**config.mk**
```make
export PLATFORM = ihp-sg13g2
export DESIGN_NAME = sample_frame_collector
export DESIGN_NICKNAME = d
export VERILOG_FILES = /design/src/rtl/sample_frame_collector.sv
export SDC_FILE = /design/constraint.sdc
export NUM_CORES = 1
export LEC_CHECK = 0
export ABC_AREA = 1
export BUFFER_PORTS_ARGS = -buffer_cell sg13g2_buf_1
export CAP_MARGIN = 10
export CORE_UTILIZATION = 30
export DETAILED_ROUTE_END_ITERATION = 7
export PLACE_DENSITY = 0.51
export SYNTH_ARGS = -nofsm -noshare
export SYNTH_HDL_FRONTEND = slang
export SYNTH_SLANG_ARGS = --single-unit
export TNS_END_PERCENT = 100
```
**constraint.sdc**
```tcl
create_clock -name clk -period 1.63 [get_ports clk]
set_clock_uncertainty 0.2 [all_clocks]
set_input_delay 0.326 -clock clk [delete_from_list [all_inputs] [get_ports clk]]
set_output_delay 0.326 -clock clk [all_outputs]
set_load 0.05 [all_outputs]
```
**src/rtl/sample_frame_collector.sv**
```systemverilog
// sample_frame_collector: packs SAMPLES consecutive WIDTH-bit samples into a frame
// using two ping-pong banks, so one frame fills while the other awaits the consumer.
module sample_frame_collector #(
    parameter int SAMPLES = 4,
    parameter int WIDTH   = 3
) (
    input  logic             clk,
    input  logic             reset_n,
    input  logic             flush,
    input  logic             in_valid,
    output logic             in_ready,
    input  logic [WIDTH-1:0] in_sample,
    output logic             frame_valid,
    input  logic             frame_ready,
    output logic [WIDTH-1:0] frame [SAMPLES-1:0]
);

    localparam int IDX_W = $clog2(SAMPLES);
    localparam logic [IDX_W-1:0] LAST_IDX = IDX_W'(SAMPLES - 1);

    logic [WIDTH-1:0] bank [0:1][0:SAMPLES-1];
    logic [1:0]       full;
    logic             wr_bank;
    logic             rd_bank;
    logic [IDX_W-1:0] wr_idx;

    logic accept;
    logic consume;

    // Handshake decode: write side blocks on a full write bank or a flush.
    always_comb begin
        in_ready    = !full[wr_bank] && !flush;
        frame_valid = full[rd_bank];
        accept      = in_valid && in_ready;
        consume     = frame_valid && frame_ready;
    end

    // Present the read bank directly as the output frame (register mux, no latency).
    always_comb begin
        for (int unsigned k = 0; k < SAMPLES; k++) begin
            frame[k] = bank[rd_bank][k];
        end
    end

    // Control state: write pointer, bank selects and full flags.
    // An accept only touches an empty bank and a consume only a full one,
    // so both full-flag updates in the same cycle never hit the same bit.
    always_ff @(posedge clk) begin
        if (!reset_n) begin
            wr_idx  <= '0;
            wr_bank <= 1'b0;
            rd_bank <= 1'b0;
            full    <= '0;
        end else begin
            if (flush) begin
                wr_idx <= '0;
            end else if (accept) begin
                if (wr_idx == LAST_IDX) begin
                    full[wr_bank] <= 1'b1;
                    wr_bank       <= ~wr_bank;
                    wr_idx        <= '0;
                end else begin
                    wr_idx <= wr_idx + IDX_W'(1);
                end
            end
            if (consume) begin
                full[rd_bank] <= 1'b0;
                rd_bank       <= ~rd_bank;
            end
        end
    end

    // Sample storage: cleared on reset, written on accept, never cleared on consume.
    always_ff @(posedge clk) begin
        if (!reset_n) begin
            for (int unsigned b = 0; b < 2; b++) begin
                for (int unsigned k = 0; k < SAMPLES; k++) begin
                    bank[b][k] <= '0;
                end
            end
        end else if (accept) begin
            bank[wr_bank][wr_idx] <= in_sample;
        end
    end

endmodule

```
==> results of run 1 <==
[state kept, by name (all words and copies together), names as in the netlist, named ones only]
| register | cells |
|---|---|
| full | 2 |
| bank | 24 |
| rd_bank | 1 |
| wr_idx | 2 |
| wr_bank | 1 |
[cells in the mapped netlist, drive strengths merged]
master / count
a21oi: 13
buf: 7
dfrbpq: 31
inv: 25
mux2: 8
nand2: 29
nand3: 29
nand4: 3
nor2: 14
nor3: 2
o21ai: 18
tiehi: 1
[critical path, cell delays in order, from the launching register on]
cell      delay [ns]
dfrbpq_2        0.23
buf_8           0.11
buf_1           0.11
nor2_1          0.05
a21oi_1         0.12
buf_8           0.12
[logic make-up after synthesis]
family	share of synthesized area (%)
other	0.258
AOI/OAI and AO/OA	10.0
muxes	5.16
and+or+nand+nor	23.0
buffers and inverters	7.49
DFF	54.0
[worst paths after layout]
check	to	slack, ns
min	bank[1][11]	0.09
min reg2reg	bank[1][11]	0.09
max reg2reg	bank[0][4]	0.25
max	frame[7]	0.14
[through the flow]
| stage | hold WS (ns) | instance area [sq um] | setup slack, ns | utilization (%) |
|---|---|---|---|---|
| after CTS | 0.0948 | 3400 | 0.0530 | 37.3 |
| final | 0.0915 | 3410 | 0.137 | 37.4 |
| after detailed placement | 0.0834 | 3270 | 0.170 | 35.8 |
| after global placement | 0.0786 | 3270 | 0.185 | 35.8 |
| after floorplan | 0.0676 | 3030 | 0.206 | - |
| after global routing | 0.106 | 3410 | 0.0452 | 37.4 |
[repair_timing]
item / 4_1_cts / 5_1_grt
resized for setup: 0 / 1
setup buffers: 0 / 0
endpoints found under the setup margin: 0 / 2
[final cells by class]
class                           count  area (sq um)
Tie cell                           31           225
Clock inverter                      1          5.44
Timing Repair Buffer               33           307
Multi-Input combinational cell    116          1070
Fill cell                         630          5710
Clock buffer                        9           131
Inverter                           25           143
Sequential cell                    31          1520
[layer usage]
metal | part of all wire [%] | track usage (%)
Metal2 | 55 | 10.7
Metal4 | 1.8 | 0
Metal3 | 42 | 6.79
Metal5 | 0.46 | 0
[report_power, final]
group          switching (mW)  internal (mW)
clock network           0.177          0.203
logic                  0.0489         0.0165
registers             0.00324           1.04
total                   0.229           1.26
==> out/qor.json, run 1 <==
{
  "tritoncts": {"value": "done"},
  "wire_length_of_the_first_global_routing_pass": {"value": 7950, "unit": "microns"},
  "worstPathArrival": {"value": 0.97, "unit": "ns"},
  "die_height": {"value": 132, "unit": "microns"},
  "final-hold-violation-count": {"value": 0},
  "pins_over_their_fanout_limit": {"value": 0},
  "die-area": {"value": 17400, "unit": "sq um"},
  "pin_count_of_the_biggest_net_entering_global_routing": {"value": 9},
  "grt_pass1_vias": {"value": 1375},
  "metal3_length": {"value": 2020, "unit": "microns"},
  "final_cell_mix": {"value": "31 x tiehi, 30 x dfrbpq_1, 29 x nand3_1, 28 x buf_1, 26 x nand2_1"},
  "ys_warn_count": {"value": 1},
  "synth-seq-cells": {"value": 31},
  "cts_hold_repair.buffers": {"value": 0},
  "start_util": {"value": 30.8, "unit": "%"},
  "dpl.cell_count": {"value": 236},
  "min_period_over_period": {"value": 91.6, "unit": "%"},
  "grt_antenna_before_repair": {"value": 0},
  "synthesis.area": {"value": 2810, "unit": "sq um"},
  "fmaxAchievable": {"value": 0.670, "unit": "GHz"},
  "min_delay_path_depth": {"value": 2},
  "routedLengthmetal2": {"value": 2640, "unit": "microns"},
  "synth_largest_area_cell": {"value": "dfrbpq_1"},
  "grt-ovfl-total": {"value": 0},
  "unrepaired_setup_endpoints_after_global_routing": {"value": "no"},
  "numCtsBuffers": {"value": 9},
  "diodes_inserted": {"value": 0},
  "ant_nets": {"value": 0},
  "min_from": {"value": "bank[1][11]"},
  "rows": {"value": 25},
  "synth_top_area_share": {"value": 54.0, "unit": "%"},
  "die-width": {"value": 132, "unit": "microns"},
  "layout-area-overhead-vs-synth": {"value": 21.2, "unit": "%"},
  "cts_max_level": {"value": 3},
  "io-pin-count": {"value": 22},
  "routed_via_density": {"value": 5.22},
  "worstRegToRegCells": {"value": 7},
  "globalRouteTotalUtil": {"value": 4.25, "unit": "%"},
  "post-layout-total-power": {"value": 1.49, "unit": "mW"},
  "cts_root_buf": {"value": "buf_4"},
  "placer_congestion": {"value": 0.446},
  "drive_gt1_share": {"value": 8.94, "unit": "%"},
  "period_minus_slack": {"value": 1.49, "unit": "ns"},
  "placement.io_buffers": {"value": 21},
  "crit-reg2reg-launch": {"value": "wr_bank"},
  "clockBufferDepth": {"value": 2},
  "critPathRequiredTime": {"value": 1.10, "unit": "ns"},
  "syn-mean-instance-area": {"value": 15.6, "unit": "sq um"},
  "num_tap_cells": {"value": 0},
  "drv_cap": {"value": 0},
  "power.density_cell_area": {"value": 437, "unit": "nW/um^2"},
  "peakVddDrop": {"value": 2.51, "unit": "mV"},
  "dr_total_vias": {"value": 1284},
  "synth.top_cells.by_area": {"value": "dfrbpq_1 54%, nand3_1 9.4%, nand2_1 6.7%, o21ai_1 5.8%, mux2_1 5.2%"},
  "run_status": {"value": "finished, final reports clean"},
  "worst_pin_slew": {"value": 0.236, "unit": "ns"},
  "total_leakage_power": {"value": 360, "unit": "nW"},
  "timing.max_slew.rel_slack": {"value": 90.6, "unit": "%"},
  "timing_max_transition_violations_final": {"value": 0},
  "synth_cell_type_count": {"value": 18},
  "min-delay-path-class": {"value": "reg2reg"},
  "layout_commonest_cell": {"value": "tiehi"},
  "clkSlewWorstSetupHoldPaths": {"value": 0.04, "unit": "ns"},
  "metal4WireLength": {"value": 88, "unit": "microns"},
  "detail_route.iter0.violations": {"value": 70},
  "cp_max_fo": {"value": 8},
  "setup_viol": {"value": 0},
  "nets": {"value": 255},
  "seq_area_frac_synth": {"value": 54.0, "unit": "%"},
  "clk_latency_worst_skew_pair": {"value": 0.22, "unit": "ns"},
  "hpwl": {"value": 3810, "unit": "microns"},
  "timing.setup.critical_path_class": {"value": "reg2out"},
  "tritoncts_num_sinks": {"value": 31},
  "drt_drc_violations_left": {"value": 0},
  "timing.setup.tns": {"value": 0, "unit": "ns"},
  "first_pass_iters": {"value": 4},
  "routed_wire_length_per_instance": {"value": 19.4, "unit": "microns"},
  "finalWirelength": {"value": 4760, "unit": "microns"},
  "worstSetupEndpointType": {"value": "primary output"},
  "floorplan.core_area": {"value": 9120, "unit": "sq um"},
  "critical_path.startpoint_type": {"value": "register"},
  "final_cell_count_no_fill": {"value": 246},
  "netlist_instances": {"value": 180}
}
(Power assumes the default switching activity.)
==> run 2, diff against run 1 <==
- PLACE_DENSITY: 0.51 -> 0.53
- clock period: 1.63 -> 1.3 ns (I/O delays scaled with it)
==> out/qor.json, run 2 (same netlist as run 1, synthesis figures left out) <==
{
  "critPathSlowestCell": {"value": "dfrbpq_2"},
  "worst_setup_path_endpoint": {"value": "frame[4]"},
  "start_util": {"value": 30.8, "unit": "%"},
  "tritoncts_num_sinks": {"value": 31},
  "clk_latency_worst_skew_pair": {"value": 0.22, "unit": "ns"},
  "worst_pin_slew": {"value": 0.204, "unit": "ns"},
  "drv_cap": {"value": 0},
  "cp_max_fo": {"value": 8},
  "die-width": {"value": 132, "unit": "microns"},
  "timing.critical_path.slowest_cell_delay": {"value": 0.21, "unit": "ns"},
  "cts_root_buf": {"value": "buf_4"},
  "cell_area_after_placement": {"value": 3420, "unit": "sq um"},
  "timing.reg2reg.setup_slack": {"value": 0.07, "unit": "ns"},
  "routed_via_density": {"value": 5.14},
  "grt_antenna_before_repair": {"value": 0},
  "min-delay-path-class": {"value": "in2reg"},
  "crit-reg2reg-launch": {"value": "full[1]"},
  "power.density_cell_area": {"value": 509, "unit": "nW/um^2"},
  "cts_max_level": {"value": 3},
  "routed_wire_length_per_instance": {"value": 19.5, "unit": "microns"},
  "timing.max_slew.rel_slack": {"value": 91.9, "unit": "%"},
  "rows": {"value": 25},
  "run_status": {"value": "finished, final reports clean"},
  "critical_path.startpoint_type": {"value": "register"},
  "grt-ovfl-total": {"value": 0},
  "num_tap_cells": {"value": 0},
  "nets": {"value": 268},
  "post-layout-total-power": {"value": 1.89, "unit": "mW"},
  "finalWirelength": {"value": 5060, "unit": "microns"},
  "peakVddDrop": {"value": 3.73, "unit": "mV"},
  "unrepaired_setup_endpoints_after_global_routing": {"value": "yes"},
  "first_pass_iters": {"value": 4},
  "worstReg2RegEnd": {"value": "bank[0][8]"},
  "finalCoreUtilization": {"value": 40.7, "unit": "%"},
  "largest_registers_in_the_final_layout": {"value": "bank x24, full x2, wr_idx x2"},
  "io-pin-count": {"value": 22},
  "detail_route.iter0.violations": {"value": 50},
  "worstSetupEndpointType": {"value": "primary output"},
  "final-hold-violation-count": {"value": 0},
  "layout_commonest_cell": {"value": "tiehi"},
  "worstRegToRegCells": {"value": 9},
  "timing.setup.critical_path_class": {"value": "reg2out"},
  "period_minus_slack": {"value": 1.26, "unit": "ns"},
  "die-area": {"value": 17400, "unit": "sq um"},
  "timing.setup.tns": {"value": 0, "unit": "ns"},
  "numCtsBuffers": {"value": 9},
  "min_period_over_period": {"value": 97.3, "unit": "%"},
  "tritoncts": {"value": "done"},
  "dr_total_vias": {"value": 1330},
  "die_height": {"value": 132, "unit": "microns"},
  "pin_count_of_the_biggest_net_entering_global_routing": {"value": 9},
  "pins_over_their_fanout_limit": {"value": 0},
  "final_cell_mix": {"value": "31 x tiehi, 29 x nand3_1, 28 x dfrbpq_1, 25 x nand2_1, 23 x inv_1"},
  "layout-area-overhead-vs-synth": {"value": 31.9, "unit": "%"},
  "floorplan.core_area": {"value": 9120, "unit": "sq um"},
  "diodes_inserted": {"value": 0},
  "drt_drc_violations_left": {"value": 0},
  "fmaxAchievable": {"value": 0.791, "unit": "GHz"},
  "placement.io_buffers": {"value": 21},
  "globalRouteTotalUtil": {"value": 4.36, "unit": "%"},
  "final_worst_hold_slack": {"value": 0.0593, "unit": "ns"},
  "worstPathArrival": {"value": 0.80, "unit": "ns"},
  "ant_nets": {"value": 0},
  "hpwl": {"value": 4050, "unit": "microns"},
  "critPathRequiredTime": {"value": 0.84, "unit": "ns"},
  "setup_viol": {"value": 0},
  "total_leakage_power": {"value": 348, "unit": "nW"},
  "fillerInstances": {"value": 609},
  "largest_reg_flops": {"value": 24},
  "clockBufferDepth": {"value": 2},
  "final_cell_area": {"value": 3710, "unit": "sq um"},
  "largest-register": {"value": "bank"},
  "clkSlewWorstSetupHoldPaths": {"value": 0.04, "unit": "ns"},
  "timing_max_transition_violations_final": {"value": 0},
  "wire_length_of_the_first_global_routing_pass": {"value": 8060, "unit": "microns"},
  "grt_pass1_vias": {"value": 1406},
  "critical_path.cell_chain": {"value": "buf_8 -> mux2_1 -> buf_4"},
  "drive_gt1_share": {"value": 19.3, "unit": "%"},
  "placer_congestion": {"value": 0.452}
}
## run 2: area by class of cell
cell class | count | area, sq um | share of cell area (%)
clock inverter | 1 | 5.44 | 0.147
sequential | 31 | 1520 | 41.1
multi-input combinational | 116 | 1100 | 29.7
inverter | 25 | 145 | 3.92
clock buffer | 9 | 131 | 3.52
timing repair buffer | 46 | 575 | 15.5
tie | 31 | 225 | 6.07
## run 2: how the worst min path moves through the flow
stage,start,to,cells after the start
2_1_floorplan,bank[1][10],bank[1][10],2
3_3_place_gp,bank[1][7],bank[1][7],2
3_5_place_dp,bank[1][7],bank[1][7],2
4_1_cts,in_sample[1],bank[0][7],3
5_1_grt,in_sample[2],bank[0][5],3
6_report,in_sample[0],bank[0][9],3
## run 2: timing repair
action,in CTS,in global routing
hold buffers,0,0
pin swaps,0,3
hold endpoints to repair,0,0
endpoints found under the setup margin,12,33
setup buffers,0,3
gates resized for setup,13,16
## run 2: where the power goes
part / internal, mW / switching [mW]
logic: 0.0371 / 0.0652
clock network: 0.255 / 0.221
registers: 1.30 / 0.00378
total: 1.60 / 0.289
## run 2: through the flow
stage | instances | setup WS [ns]
3_3_place_gp | 246 | -0.0859
2_1_floorplan | 210 | -0.0582
5_1_grt | 259 | -0.0274
6_report | 259 | 0.0354
3_5_place_dp | 246 | -0.0720
4_1_cts | 256 | -0.0204
## run 2: metal layers
layer	track usage, %	wire length (microns)	up-vias
Metal5	0	0	-
Metal4	0	49	0
Metal1	-	-	746
Metal3	6.69	2160	9
Metal2	11.3	2860	575
## run 2: worst max-delay path: cells and delay by family (launching register included)
kind | cells | cell delay (ns)
muxes | 1 | 0.16
buffers and inverters | 2 | 0.21
DFF | 1 | 0.21
